### config.mk
export PLATFORM = ihp-sg13g2
export DESIGN_NAME = flash_stream_reader_flat
export DESIGN_NICKNAME = d
export VERILOG_FILES = /design/src/rtl/flash_pkg.sv /design/src/rtl/flash_stream_reader_if.sv /design/src/rtl/byte_fifo.sv /design/src/rtl/flash_stream_reader.sv /design/src/flat_wrapper.sv
export SDC_FILE = /design/constraint.sdc
export NUM_CORES = 1
export LEC_CHECK = 0
export ABC_CLOCK_PERIOD_IN_PS = 1400
export BUFFER_PORTS_ARGS = -buffer_cell sg13g2_buf_2
export CORE_AREA = 18 18 191 194
export DETAILED_ROUTE_END_ITERATION = 16
export DIE_AREA = 0 0 209 212
export GPL_TIMING_DRIVEN = 0
export PLACE_DENSITY = 0.78
export SYNTH_ARGS = -nofsm -noshare
export SYNTH_HDL_FRONTEND = slang
export SYNTH_SLANG_ARGS = --single-unit
### constraint.sdc
create_clock -name clk_i -period 1.4 [get_ports clk_i]
set_input_delay 0.14 -clock clk_i [delete_from_list [all_inputs] [get_ports clk_i]]
set_output_delay 0.14 -clock clk_i [all_outputs]
set_load 0.02 [all_outputs]
### src/rtl/flash_pkg.sv
// Shared constants and types for the flash read path (stream reader and spi_flash).
package flash_pkg;

    localparam int FLASH_ADDR_W = 24;

    localparam logic [7:0] CMD_STATUS = 8'h05;
    localparam logic [7:0] CMD_READ   = 8'h03;

    typedef enum logic [1:0] {
        IDLE,
        FETCH,
        DRAIN
    } state_t;

endpackage

### src/rtl/flash_stream_reader_if.sv
// Wishbone master bus towards spi_flash plus the outgoing valid/ready byte stream.
interface flash_stream_reader_if
    import flash_pkg::*;
#(
    parameter int ADDR_W = FLASH_ADDR_W
);

    logic [ADDR_W-1:0] wb_adr_o;
    logic [7:0]        wb_dat_o;
    logic [7:0]        wb_dat_i;
    logic              wb_we_o;
    logic              wb_sel_o;
    logic              wb_stb_o;
    logic              wb_cyc_o;
    logic              wb_ack_i;
    logic [7:0]        m_data_o;
    logic              m_valid_o;
    logic              m_ready_i;

    modport master (
        output wb_adr_o, wb_dat_o, wb_we_o, wb_sel_o, wb_stb_o, wb_cyc_o,
        input  wb_dat_i, wb_ack_i,
        output m_data_o, m_valid_o,
        input  m_ready_i
    );

    modport slave (
        input  wb_adr_o, wb_dat_o, wb_we_o, wb_sel_o, wb_stb_o, wb_cyc_o,
        output wb_dat_i, wb_ack_i,
        input  m_data_o, m_valid_o,
        output m_ready_i
    );

endinterface

### src/rtl/byte_fifo.sv
// First-word-fall-through FIFO with flush; head entry is readable while not empty.
module byte_fifo #(
    parameter int DEPTH = 8,
    parameter int WIDTH = 8
) (
    input  logic                   clk_i,
    input  logic                   rst_i,
    input  logic                   flush,
    input  logic                   push,
    input  logic                   pop,
    input  logic [WIDTH-1:0]       din,
    output logic [WIDTH-1:0]       dout,
    output logic                   empty,
    output logic                   full,
    output logic [$clog2(DEPTH):0] count
);

    localparam int PTR_W = $clog2(DEPTH);
    localparam logic [PTR_W:0] FULL_CNT = DEPTH[PTR_W:0];

    logic [WIDTH-1:0] mem_reg [DEPTH];
    logic [PTR_W-1:0] wr_ptr_reg;
    logic [PTR_W-1:0] rd_ptr_reg;
    logic [PTR_W:0]   count_reg;
    logic             do_push;
    logic             do_pop;

    assign empty   = (count_reg == '0);
    assign full    = (count_reg == FULL_CNT);
    assign count   = count_reg;
    assign dout    = mem_reg[rd_ptr_reg];
    assign do_push = push && !full;
    assign do_pop  = pop && !empty;

    always_ff @(posedge clk_i) begin
        if (do_push) begin
            mem_reg[wr_ptr_reg] <= din;
        end
    end

    always_ff @(posedge clk_i or posedge rst_i) begin
        if (rst_i) begin
            wr_ptr_reg <= '0;
            rd_ptr_reg <= '0;
            count_reg  <= '0;
        end else if (flush) begin
            wr_ptr_reg <= '0;
            rd_ptr_reg <= '0;
            count_reg  <= '0;
        end else begin
            if (do_push) begin
                wr_ptr_reg <= wr_ptr_reg + PTR_W'(1);
            end
            if (do_pop) begin
                rd_ptr_reg <= rd_ptr_reg + PTR_W'(1);
            end
            if (do_push && !do_pop) begin
                count_reg <= count_reg + (PTR_W + 1)'(1);
            end else if (do_pop && !do_push) begin
                count_reg <= count_reg - (PTR_W + 1)'(1);
            end
        end
    end

endmodule

### src/rtl/flash_stream_reader.sv
// Turns "read N bytes at address A" into single-byte classic Wishbone reads and
// streams the fetched bytes out through a small FWFT buffer.
module flash_stream_reader
    import flash_pkg::*;
#(
    parameter int ADDR_W         = FLASH_ADDR_W,
    parameter int LEN_W          = 16,
    parameter int FIFO_DEPTH     = 8,
    parameter int TIMEOUT_CYCLES = 1024
) (
    input  logic              clk_i,
    input  logic              rst_i,
    input  logic              start_i,
    input  logic [ADDR_W-1:0] start_adr_i,
    input  logic [LEN_W-1:0]  len_i,
    input  logic              abort_i,
    output logic              busy_o,
    output logic              done_o,
    output logic              err_o,
    flash_stream_reader_if.master bus
);

    localparam int CNT_W = $clog2(FIFO_DEPTH) + 1;
    localparam int TMO_W = $clog2(TIMEOUT_CYCLES + 1);

    state_t            state_reg, state_next;
    logic [ADDR_W-1:0] adr_reg, adr_next;
    logic [LEN_W-1:0]  remain_reg, remain_next;
    logic              req_reg, req_next;
    logic [TMO_W-1:0]  tmo_reg, tmo_next;
    logic              err_reg, err_next;
    logic              zdone_reg, zdone_next;
    logic              drain_done;

    logic              fifo_push;
    logic              fifo_pop;
    logic              fifo_flush;
    logic              fifo_empty;
    logic              fifo_full;
    logic [CNT_W-1:0]  fifo_count;
    logic [7:0]        fifo_dout;

    byte_fifo #(
        .DEPTH (FIFO_DEPTH),
        .WIDTH (8)
    ) u_fifo (
        .clk_i (clk_i),
        .rst_i (rst_i),
        .flush (fifo_flush),
        .push  (fifo_push),
        .pop   (fifo_pop),
        .din   (bus.wb_dat_i),
        .dout  (fifo_dout),
        .empty (fifo_empty),
        .full  (fifo_full),
        .count (fifo_count)
    );

    assign fifo_pop      = !fifo_empty && bus.m_ready_i;
    assign bus.m_valid_o = !fifo_empty;
    assign bus.m_data_o  = fifo_empty ? 8'h00 : fifo_dout;

    assign bus.wb_adr_o = adr_reg;
    assign bus.wb_stb_o = req_reg;
    assign bus.wb_cyc_o = req_reg;
    assign bus.wb_dat_o = 8'h00;
    assign bus.wb_we_o  = 1'b0;
    assign bus.wb_sel_o = 1'b1;

    assign busy_o = (state_reg != IDLE);
    assign done_o = zdone_reg || drain_done;
    assign err_o  = err_reg;

    always_comb begin
        state_next  = state_reg;
        adr_next    = adr_reg;
        remain_next = remain_reg;
        req_next    = req_reg;
        tmo_next    = tmo_reg;
        err_next    = 1'b0;
        zdone_next  = 1'b0;
        drain_done  = 1'b0;
        fifo_push   = 1'b0;
        fifo_flush  = 1'b0;

        unique case (state_reg)
            IDLE: begin
                req_next = 1'b0;
                tmo_next = '0;
                if (start_i && !abort_i) begin
                    if (len_i == '0) begin
                        zdone_next = 1'b1;
                    end else begin
                        adr_next    = start_adr_i;
                        remain_next = len_i;
                        req_next    = 1'b1;
                        state_next  = FETCH;
                    end
                end
            end
            FETCH: begin
                if (abort_i) begin
                    state_next  = IDLE;
                    req_next    = 1'b0;
                    tmo_next    = '0;
                    remain_next = '0;
                    fifo_flush  = 1'b1;
                end else if (req_reg) begin
                    if (bus.wb_ack_i) begin
                        fifo_push   = !fifo_full;
                        adr_next    = adr_reg + ADDR_W'(1);
                        remain_next = remain_reg - LEN_W'(1);
                        req_next    = 1'b0;
                        tmo_next    = '0;
                        if (remain_reg == LEN_W'(1)) begin
                            state_next = DRAIN;
                        end
                    end else if (tmo_reg == TMO_W'(TIMEOUT_CYCLES - 1)) begin
                        state_next  = IDLE;
                        req_next    = 1'b0;
                        tmo_next    = '0;
                        remain_next = '0;
                        err_next    = 1'b1;
                        fifo_flush  = 1'b1;
                    end else begin
                        tmo_next = tmo_reg + TMO_W'(1);
                    end
                end else begin
                    // Re-arm only when a slot is free, so an acked byte always fits.
                    req_next = (fifo_count < CNT_W'(FIFO_DEPTH));
                end
            end
            DRAIN: begin
                if (abort_i) begin
                    state_next = IDLE;
                    fifo_flush = 1'b1;
                end else if (fifo_empty) begin
                    drain_done = 1'b1;
                    state_next = IDLE;
                end
            end
            default: begin
                state_next = IDLE;
                req_next   = 1'b0;
            end
        endcase
    end

    always_ff @(posedge clk_i or posedge rst_i) begin
        if (rst_i) begin
            state_reg  <= IDLE;
            adr_reg    <= '0;
            remain_reg <= '0;
            req_reg    <= 1'b0;
            tmo_reg    <= '0;
            err_reg    <= 1'b0;
            zdone_reg  <= 1'b0;
        end else begin
            state_reg  <= state_next;
            adr_reg    <= adr_next;
            remain_reg <= remain_next;
            req_reg    <= req_next;
            tmo_reg    <= tmo_next;
            err_reg    <= err_next;
            zdone_reg  <= zdone_next;
        end
    end

endmodule
### src/flat_wrapper.sv
// flat-port wrapper written by rule: the top's interface ports become plain ports
module flash_stream_reader_flat import flash_pkg::*;
#(
    parameter int ADDR_W         = FLASH_ADDR_W,
    parameter int LEN_W          = 16,
    parameter int FIFO_DEPTH     = 8,
    parameter int TIMEOUT_CYCLES = 1024
)
  (clk_i, rst_i, start_i, start_adr_i, len_i, abort_i, busy_o, done_o, err_o, bus_wb_adr_o, bus_wb_dat_o, bus_wb_we_o, bus_wb_sel_o, bus_wb_stb_o, bus_wb_cyc_o, bus_wb_dat_i, bus_wb_ack_i, bus_m_data_o, bus_m_valid_o, bus_m_ready_i);
  flash_stream_reader_if #(.ADDR_W(ADDR_W)) bus_i ();
  input  logic clk_i;
  input  logic rst_i;
  input  logic start_i;
  input  logic [ADDR_W-1:0] start_adr_i;
  input  logic [LEN_W-1:0] len_i;
  input  logic abort_i;
  output logic busy_o;
  output logic done_o;
  output logic err_o;
  output wire logic [$bits(bus_i.wb_adr_o)-1:0] bus_wb_adr_o;
  output wire logic [$bits(bus_i.wb_dat_o)-1:0] bus_wb_dat_o;
  output wire logic [$bits(bus_i.wb_we_o)-1:0] bus_wb_we_o;
  output wire logic [$bits(bus_i.wb_sel_o)-1:0] bus_wb_sel_o;
  output wire logic [$bits(bus_i.wb_stb_o)-1:0] bus_wb_stb_o;
  output wire logic [$bits(bus_i.wb_cyc_o)-1:0] bus_wb_cyc_o;
  input wire logic [$bits(bus_i.wb_dat_i)-1:0] bus_wb_dat_i;
  input wire logic [$bits(bus_i.wb_ack_i)-1:0] bus_wb_ack_i;
  output wire logic [$bits(bus_i.m_data_o)-1:0] bus_m_data_o;
  output wire logic [$bits(bus_i.m_valid_o)-1:0] bus_m_valid_o;
  input wire logic [$bits(bus_i.m_ready_i)-1:0] bus_m_ready_i;
  assign bus_wb_adr_o = bus_i.wb_adr_o;
  assign bus_wb_dat_o = bus_i.wb_dat_o;
  assign bus_wb_we_o = bus_i.wb_we_o;
  assign bus_wb_sel_o = bus_i.wb_sel_o;
  assign bus_wb_stb_o = bus_i.wb_stb_o;
  assign bus_wb_cyc_o = bus_i.wb_cyc_o;
  assign bus_i.wb_dat_i = bus_wb_dat_i;
  assign bus_i.wb_ack_i = bus_wb_ack_i;
  assign bus_m_data_o = bus_i.m_data_o;
  assign bus_m_valid_o = bus_i.m_valid_o;
  assign bus_i.m_ready_i = bus_m_ready_i;
  flash_stream_reader #(.ADDR_W(ADDR_W), .LEN_W(LEN_W), .FIFO_DEPTH(FIFO_DEPTH), .TIMEOUT_CYCLES(TIMEOUT_CYCLES)) u_core (.clk_i(clk_i), .rst_i(rst_i), .start_i(start_i), .start_adr_i(start_adr_i), .len_i(len_i), .abort_i(abort_i), .busy_o(busy_o), .done_o(done_o), .err_o(err_o), .bus(bus_i));
endmodule
==> results of run 1 <==
-- layer usage --
| metal | vias to the layer above | global-route usage (%) | part of all wire [%] |
|---|---|---|---|
| Metal5 | - | 0 | 0.10 |
| Metal4 | 4 | 0.262 | 5.3 |
| Metal3 | 267 | 14.0 | 43 |
| Metal2 | 3147 | 23.3 | 52 |
| Metal1 | 3311 | - | - |
-- kinds of logic after synthesis --
group | count (synthesis)
and+or+nand+nor | 251
AOI/OAI and AO/OA | 162
DFF | 130
buffers and inverters | 112
muxes | 82
xor gates and xnor gates | 10
other | 2
-- cell type report --
type | instances | share of cell area [%]
repair buffers | 178 | 11.5
clock inverters | 2 | 0.0618
tie cells | 74 | 3.05
flip-flops and latches | 130 | 36.3
inverters | 30 | 0.979
clock buffers | 49 | 8.54
multi-input cells | 505 | 35.1
plain buffers | 70 | 4.47
-- where the power goes --
group	internal (mW)	total, mW	switching (mW)
sequential	5.91	6.32	0.410
combinational	1.88	3.67	1.79
clock	3.39	4.77	1.39
total	11.2	14.8	3.59
-- critical path: stages (launching register included) --
cell	delay, ns
dfrbpq_2	0.23
buf_16	0.10
buf_16	0.08
mux4_1	0.22
nand2_2	0.07
a21oi_2	0.11
buf_8	0.10
-- Yosys cell counts --
cell type / number
buf_2: 20
nor3_1: 23
nor4_2: 1
nor3_2: 2
a221oi_1: 6
a21oi_2: 1
nor4_1: 19
mux4_1: 16
or3_1: 4
nand3_1: 33
a21o_1: 25
tielo: 1
buf_1: 51
dfrbpq_1: 130
buf_8: 1
nor2_1: 35
buf_4: 10
or4_1: 4
a21oi_1: 46
nand2b_1: 22
and4_1: 3
tiehi: 1
xnor2_1: 3
nand2_1: 48
or2_1: 4
o21ai_1: 60
nand2_2: 1
nand4_1: 23
and3_1: 10
xor2_1: 7
inv_1: 30
mux2_1: 66
nor2b_1: 9
and2_1: 10
a22oi_1: 24
-- path summary, 6_finish.rpt --
kind                                                              start                                  end  slack, ns
worst max-delay path            u_core.u_fifo.rd_ptr_reg[0]$_DFFE_PP0P_                      bus_m_data_o[4]     -0.004
worst min-delay path                                    start_adr_i[13]  u_core.bus.wb_adr_o[13]$_DFFE_PP0P_       0.03
worst max register to register          u_core.state_reg[1]$_DFFE_PP0P_     u_core.remain_reg[1]$_DFFE_PP0P_       0.02
worst min register to register           u_core.tmo_reg[10]$_DFFE_PP0P_       u_core.tmo_reg[10]$_DFFE_PP0P_       0.28
max in group asynchronous                                         rst_i        u_core.tmo_reg[2]$_DFFE_PP0P_       0.62
min in group asynchronous                                         rst_i        u_core.tmo_reg[3]$_DFFE_PP0P_       0.36
-- metrics by stage --
stage / instances / setup slack, ns / util [%]
floorplan: 821 / 0.134 / -
global placement: 903 / -0.237 / 48.2
detailed placement: 947 / -0.451 / 49.3
CTS: 1018 / -0.0432 / 57.3
global route: 1038 / -0.0938 / 58.8
finish: 1038 / -0.00449 / 58.8
-- what timing repair did --
item / CTS / global route
setup buffers: 21 / 25
pin swaps: 13 / 23
endpoints found under the setup margin: 126 / 121
resized for setup: 103 / 62
hold buffers: 8 / 0
endpoints found under the hold margin: 8 / 0
==> impl_metrics.tcl, run 1 <==
set metrics [dict create \
    ir_drop_mv 9.58 \
    setup_slack_ns -0.00449 \
    cp.arrival_ns 1.26 \
    finalInstanceArea_um2 17600 \
    slew_headroom_pct 86.1 \
    drv_slew 0 \
    h-tree-depth 5 \
    finalHoldViolCount 0 \
    largest_register_ff_count 64 \
    final_cell_mix "dfrbpq_1, buf_1, buf_2" \
    hold_depth 3 \
    clk_latency_ns 0.37 \
    syn_area_per_cell_um2 17.6 \
    cts_tree "built" \
    ys_types 35 \
    syn_to_final_growth_pct 33.5 \
    post-dp-hpwl_um 21400 \
    clock_path_buffers 3 \
    leakage_nw 921 \
    clk_pin_slew_worst_paths_ns 0.02 \
    synthMuxAreaShare_pct 13.7 \
    multi_input_area_um2 6180 \
    start_util_pct 44.0 \
    rows 46 \
    drv_fanout 1 \
    grt_overflow 0 \
    ys_seq_elements 130 \
    cts_root_buf "buf_8" \
    tns_ns -0.00449 \
    worstHoldPathType "in -> reg" \
    clock.fmax_mhz 712 \
    startpoint_type "register" \
    drive_gt1_share_pct 24.6 \
    fin_crit_sh_pct 100 \
    crit_required_ns 1.26 \
    dr_total_vias 6729 \
    track_usage_pct 9.10 \
    synth.top_cell.area_share_pct 48.3 \
    finClkSkew_ns 0.0107 \
    metal2_length_um 15800 \
    via_per_inst 6.48 \
    status "complete, but fails checks" \
    antenna_found_initial 0 \
    synthCells 749 \
    drt_pass1_iterations 4 \
    fill_cells 1492 \
    setup_viol 1 \
    register_area_um2 6390 \
    num_io_pins 102 \
    dpl_cell_area_um2 14800 \
    finalNetCount 1092 \
    antennaDiodeCount 0 \
    reg2reg_depth 9 \
    p_per_area_nw_per_um2 839 \
    violations "max-fanout violations, negative setup slack" \
    final_common_cell "dfrbpq_1" \
    design.core.area_um2 30000 \
    hold-worst-slack_ns 0.0290 \
    critPathMaxFanout 7 \
    grt_pass1_vias 6689 \
    clock-sinks 130 \
    min_period_ns 1.40 \
    p_total_mw 14.8 \
    crit_type "reg -> out" \
    wl_per_cell_um 29.5 \
    yosysTopAreaCell "dfrbpq_1" \
    die_w_um 209 \
    drt_iter0_markers 441 \
    rsz0062_at_grt "true" \
    synth_compound_area_share_pct 12.5 \
    syn_area_um2 13200 \
    grt_pass1_wl_um 47300 \
    worstSetupEndpointType "output port" \
    taps 0 \
    place_congestion 0.526 \
    worst_slew_pin_slew_ns 0.349 \
    grt_max_degree 17 \
    cap_violations 0 \
    synth_area_leaders "dfrbpq_1, mux2_1, mux4_1" \
    synthXorXnorAreaFrac_pct 1.10 \
    finalWirelength_um 30700 \
    cts_buffers 49 \
    die_height_um 212 \
    yosysWarnings 1 \
    drc 0 \
    synth_comb_area_leader "simple AND/OR/NAND/NOR gates" \
    drtAntennaViolNets 0 \
    io_buffers 82 \
    synth-simple-area-share_pct 17.6 \
    metal3_wirelength_um 13200 \
    wl_metal4_um 1630 \
    dieArea_um2 44300 \
    ys_seq_area_share_pct 48.3 \
]
Power figures use the tool's default switching activity.
==> inputs of run 2 (changes only) <==
--- a/config.mk
+++ b/config.mk
@@ -7,11 +7,14 @@
 export LEC_CHECK = 0
 export ABC_CLOCK_PERIOD_IN_PS = 1400
 export BUFFER_PORTS_ARGS = -buffer_cell sg13g2_buf_2
+export CAP_MARGIN = 20
 export CORE_AREA = 18 18 191 194
+export CTS_BUF_LIST = sg13g2_buf_4
 export DETAILED_ROUTE_END_ITERATION = 16
 export DIE_AREA = 0 0 209 212
 export GPL_TIMING_DRIVEN = 0
 export PLACE_DENSITY = 0.78
+export SETUP_SLACK_MARGIN = 0.05
 export SYNTH_ARGS = -nofsm -noshare
 export SYNTH_HDL_FRONTEND = slang
 export SYNTH_SLANG_ARGS = --single-unit
==> run 2 against run 1 <==
  * The flow still finishes with violations (max-fanout violations, negative setup slack)
  * Non-clock buffer count rose by 30
  * Wire length is 6.4% higher
  * Register-to-register slack worse by 0.24 ns
  * Sequential power is essentially flat
  * Maximum frequency decreased by 13%
  * Worst hold slack lost 0.014 ns
  * Total power shrank 13%
  * Clock-buffer cell count is the same
  * Combinational power rose by 15%
  * Critical path type is now reg -> reg
==> impl_metrics.tcl, run 2 (synthesized netlist as in run 1, its figures left out) <==
set metrics [dict create \
    hold-worst-slack_ns 0.0151 \
    metal3_usage_pct 14.0 \
    setup_slack_ns -0.216 \
    start_util_pct 44.0 \
    fill_cells 1450 \
    dieArea_um2 44300 \
    p_sw_mw 3.37 \
    swShare_pct 26.4 \
    num_io_pins 102 \
    worstSetupStartpoint "u_core.state_reg[1]$_DFFE_PP0P_" \
    die_w_um 209 \
    grt_pass1_vias 6810 \
    final_cell_mix "dfrbpq_1, buf_1, buf_2" \
    violations "max-fanout violations, negative setup slack" \
    clock.fmax_mhz 619 \
    worstSetupEndpointType "register" \
    startpoint_type "register" \
    antenna_found_initial 0 \
    grt_overflow 0 \
    cts_root_buf "buf_4" \
    wl_per_cell_um 30.6 \
    place_inst 947 \
    rsz0062_at_grt "true" \
    use_metal2_pct 23.1 \
    p_clk_share_pct 17.9 \
    dpl_cell_area_um2 14800 \
    grt_max_degree 17 \
    clock-sinks 130 \
    min_period_ns 1.62 \
    ir_drop_mv 10.3 \
    dr_total_vias 7085 \
    power.internal_mw 9.41 \
    cts_buffers 49 \
    status "complete, but fails checks" \
    taps 0 \
    finalNetCount 1122 \
    clk_latency_ns 0.39 \
    worst_slew_pin_slew_ns 0.472 \
    r2r-start "u_core.state_reg[1]$_DFFE_PP0P_" \
    post-dp-hpwl_um 21400 \
    slew_headroom_pct 81.2 \
    drt_pass1_iterations 5 \
    track_usage_pct 9.09 \
    cap_violations 0 \
    finClkSkew_ns 0.0142 \
    drc 0 \
    final_util_pct 59.4 \
    rows 46 \
    syn_to_final_growth_pct 35.1 \
    drive_gt1_share_pct 27.6 \
    min_from "start_adr_i[22]" \
    cts_tree "built" \
    instances_no_fill 1068 \
    io_buffers 82 \
    die_height_um 212 \
    tns_ns -14.50 \
    critPathMaxFanout 4 \
    fin_crit_sh_pct 115 \
    leakage_nw 913 \
    antennaDiodeCount 0 \
    design.core.area_um2 30000 \
    drt_iter0_markers 517 \
    worstHoldPathType "in -> reg" \
    clk_pin_slew_worst_paths_ns 0.04 \
    cp.arrival_ns 1.89 \
    crit_type "reg -> reg" \
    p_per_area_nw_per_um2 718 \
    drv_fanout 1 \
    drv_slew 0 \
    via_per_inst 6.63 \
    preCtsSetupSlack_ns -0.451 \
    finalHoldViolCount 0 \
    finalInstanceArea_um2 17800 \
    seq_power_share_pct 49.2 \
    reg2reg_depth 15 \
    final_common_cell "dfrbpq_1" \
    hold_depth 3 \
    clock_path_buffers 3 \
    setup_viol 114 \
    finalWirelength_um 32600 \
    h-tree-depth 5 \
    place_congestion 0.526 \
    p_total_mw 12.8 \
    drtAntennaViolNets 0 \
    largest_register_ff_count 64 \
    metal4_usage_pct 0.352 \
    top_usage_layer "Metal2" \
    grt_pass1_wl_um 47400 \
    combPwrFrac_pct 32.9 \
    crit_required_ns 1.67 \
]
run 2: cell count changes in the layout (fill, tap and decap cells not counted), sizes merged:
cell	delta
dlygate4sd3	+8
buf	+22
run 2: layout make-up:
class	count	area [um2]	area share (%)
Buffer	77	1050	5.90
Tie cell	74	537	3.02
Timing Repair Buffer	201	2650	14.9
Clock inverter	2	10.9	0.0611
Sequential cell	130	6380	35.8
Multi-Input combinational cell	505	6290	35.3
Inverter	30	178	0.998
Clock buffer	49	711	3.99
run 2: worst paths after layout:
kind,end,slack [ns]
setup / recovery,u_core.remain_reg[8]$_DFFE_PP0P_,-0.22
hold / removal,u_core.bus.wb_adr_o[22]$_DFFE_PP0P_,0.02
setup reg to reg,u_core.remain_reg[8]$_DFFE_PP0P_,-0.22
hold reg to reg,u_core.remain_reg[15]$_DFFE_PP0P_,0.31
max in group asynchronous,u_core.bus.wb_adr_o[8]$_DFFE_PP0P_,0.61
min in group asynchronous,u_core.tmo_reg[3]$_DFFE_PP0P_,0.34
run 2: worst max-delay path, cell delays in order, from the launching register on:
cell and delay, ns:
dfrbpq_1 0.19, buf_8 0.08, nand2b_1 0.10, buf_8 0.10
buf_16 0.07, buf_4 0.07, buf_8 0.07, buf_8 0.07
buf_8 0.07, nor3_2 0.13, buf_1 0.11, a21oi_2 0.09
buf_2 0.11, buf_1 0.10, nand3_1 0.05, a21o_1 0.10
run 2: layer usage:
layer	vias up	routed length, um
Metal3	352	13600
Metal5	-	42
Metal2	3370	16800
Metal1	3351	-
Metal4	12	2120
run 2: repair_timing:
item / CTS / global route
endpoints found under the setup margin: 127 / 124
setup buffers: 25 / 39
gates resized for setup: 133 / 99
hold buffers: 15 / 1
pin swaps: 19 / 37
endpoints found under the hold margin: 15 / 1
run 2: power groups by stage:
stage               Combinational (mW)  Clock [mW]  Sequential, mW
finish                            4.21        2.29            6.29
global placement                  2.90           0            6.23
CTS                               3.65        2.29            6.24
detailed placement                3.07           0            6.25
floorplan                         2.01           0            6.30
global route                      4.46        2.48            6.33
==> inputs of run 3 (changes only) <==
--- a/config.mk
+++ b/config.mk
@@ -14,6 +14,7 @@
 export DIE_AREA = 0 0 209 212
 export GPL_TIMING_DRIVEN = 0
 export PLACE_DENSITY = 0.78
+export REMOVE_ABC_BUFFERS = 1
 export SETUP_SLACK_MARGIN = 0.05
 export SYNTH_ARGS = -nofsm -noshare
 export SYNTH_HDL_FRONTEND = slang
==> run 3 against run 2 <==
  * The flow still finishes with violations (max-fanout violations, negative setup slack)
  * Non-clock buffer count is 5 lower
  * Worst hold slack better by 0.011 ns
  * Combinational power fell by 13%
  * Via count down 2.6%
  * Die area unchanged
  * Global-route usage decreased by 0.60 points
  * Worst setup slack better by 0.15 ns
  * Largest cell class unchanged
==> impl_metrics.tcl, run 3 (synthesized netlist as in run 1, its figures left out) <==
set metrics [dict create \
    clock.fmax_mhz 682 \
    cts_buffers 49 \
    antennaDiodeCount 0 \
    slew_headroom_pct 87.3 \
    taps 0 \
    start_util_pct 44.0 \
    clock_path_buffers 3 \
    r2r-start "u_core.state_reg[1]$_DFFE_PP0P_" \
    num_io_pins 102 \
    drt_iter0_markers 485 \
    grt_max_degree 17 \
    finClkSkew_ns 0.0177 \
    grt_pass1_vias 6469 \
    crit_path_end "u_core.u_fifo.mem_reg[7][1]$_DFFE_PP_" \
    die_height_um 212 \
    grt_pass1_wl_um 44100 \
    startpoint_type "register" \
    violations "max-fanout violations, negative setup slack" \
    final_util_pct 57.8 \
    status "complete, but fails checks" \
    setup_viol 35 \
    drv_fanout 1 \
    antenna_found_initial 0 \
    worstSetupStartpoint "u_core.state_reg[1]$_DFFE_PP0P_" \
    ir_drop_mv 9.30 \
    finalHoldViolCount 0 \
    grt_overflow 0 \
    track_usage_pct 8.48 \
    rsz0062_at_grt "true" \
    crit_type "reg -> reg" \
    final_common_cell "dfrbpq_1" \
    cap_violations 0 \
    drive_gt1_share_pct 25.7 \
    cts_root_buf "buf_4" \
    crit_required_ns 1.67 \
    min_from "len_i[0]" \
    h-tree-depth 5 \
    die_w_um 209 \
    setup_slack_ns -0.0659 \
    post-dp-hpwl_um 19600 \
    syn_to_final_growth_pct 31.5 \
    final_cell_mix "dfrbpq_1, buf_2, buf_1" \
    drtAntennaViolNets 0 \
    finalNetCount 1117 \
    cts_tree "built" \
    fin_crit_sh_pct 105 \
    worstHoldPathType "in -> reg" \
    leakage_nw 926 \
    wl_per_cell_um 29.0 \
    drc 0 \
    reg2reg_depth 9 \
    critPathMaxFanout 8 \
    p_total_mw 12.3 \
    finalWirelength_um 30800 \
    design.core.area_um2 30000 \
    dr_total_vias 6903 \
    worstSetupEndpointType "register" \
    r2r_setup_slack_ns -0.07 \
    clk_latency_ns 0.40 \
    cp.arrival_ns 1.74 \
    clock-sinks 130 \
    worst_slew_pin_slew_ns 0.318 \
    fill_cells 1504 \
    largest_register_ff_count 64 \
    hold-worst-slack_ns 0.0257 \
    tns_ns -1.10 \
    rows 46 \
    r2r-end "u_core.u_fifo.mem_reg[7][1]$_DFFE_PP_" \
    p_per_area_nw_per_um2 711 \
    clk_pin_slew_worst_paths_ns 0.04 \
    io_buffers 91 \
    via_per_inst 6.49 \
    min_period_ns 1.47 \
    drv_slew 0 \
    dieArea_um2 44300 \
    drt_pass1_iterations 5 \
    place_congestion 0.524 \
]
==> run 3: where the power goes <==
part	internal, mW	switching, mW	total, mW
logic	1.91	1.75	3.67
clock network	1.28	1.02	2.30
registers	5.89	0.467	6.36
==> run 3: how the worst min path moves through the flow <==
stage	end	slack (ns)	depth (start not counted)
detailed placement	u_core.tmo_reg[10]$_DFFE_PP0P_	0.26	2
global route	u_core.remain_reg[0]$_DFFE_PP0P_	-0.002	4
finish	u_core.remain_reg[0]$_DFFE_PP0P_	0.03	4
floorplan	u_core.state_reg[1]$_DFFE_PP0P_	0.19	1
CTS	u_core.bus.wb_adr_o[2]$_DFFE_PP0P_	0.002	3
global placement	u_core.tmo_reg[10]$_DFFE_PP0P_	0.27	2
==> run 3: layout make-up <==
class                   instances  area, um2  area share [%]
tie cells                      74        537            3.10
repair buffers                273       3290            19.0
clock buffers                  49        711            4.10
clock inverters                 2       10.9          0.0628
flip-flops and latches        130       6400            36.9
inverters                      30        169           0.974
multi-input cells             505       6210            35.8
==> run 3: worst max-delay path, stage by stage (launching register included) <==
cell and delay, ns:
dfrbpq_2 0.18, nand2b_1 0.10, buf_2 0.10, buf_8 0.08
nor3_2 0.11, buf_2 0.13, nand4_1 0.11, buf_2 0.12
or2_2 0.24, mux2_1 0.17
==> run 3: timing repair <==
action	CTS	global route
setup buffers	54	47
pin swaps	25	34
endpoints found under the setup margin	129	128
hold endpoints to repair	79	8
gates resized for setup	120	58
hold buffers	25	8
==> run 3: metrics by stage <==
step           instances  setup WS, ns  area [um2]
5_1_grt             1063        -0.127       17300
3_5_place_dp         890         -1.32       14200
3_3_place_gp         830         -2.10       13800
6_report            1063       -0.0659       17300
4_1_cts             1017       -0.0426       16600
2_1_floorplan        739        -0.965       13000
==> run 3: routing by layer <==
metal,global-route usage (%),share of wire (%),vias up,wire length [um]
Metal4,0.0705,6.4,10,1970
Metal1,-,-,3347,-
Metal5,0,0.14,-,43
Metal3,12.6,40,369,12400
Metal2,22.5,53,3177,16300
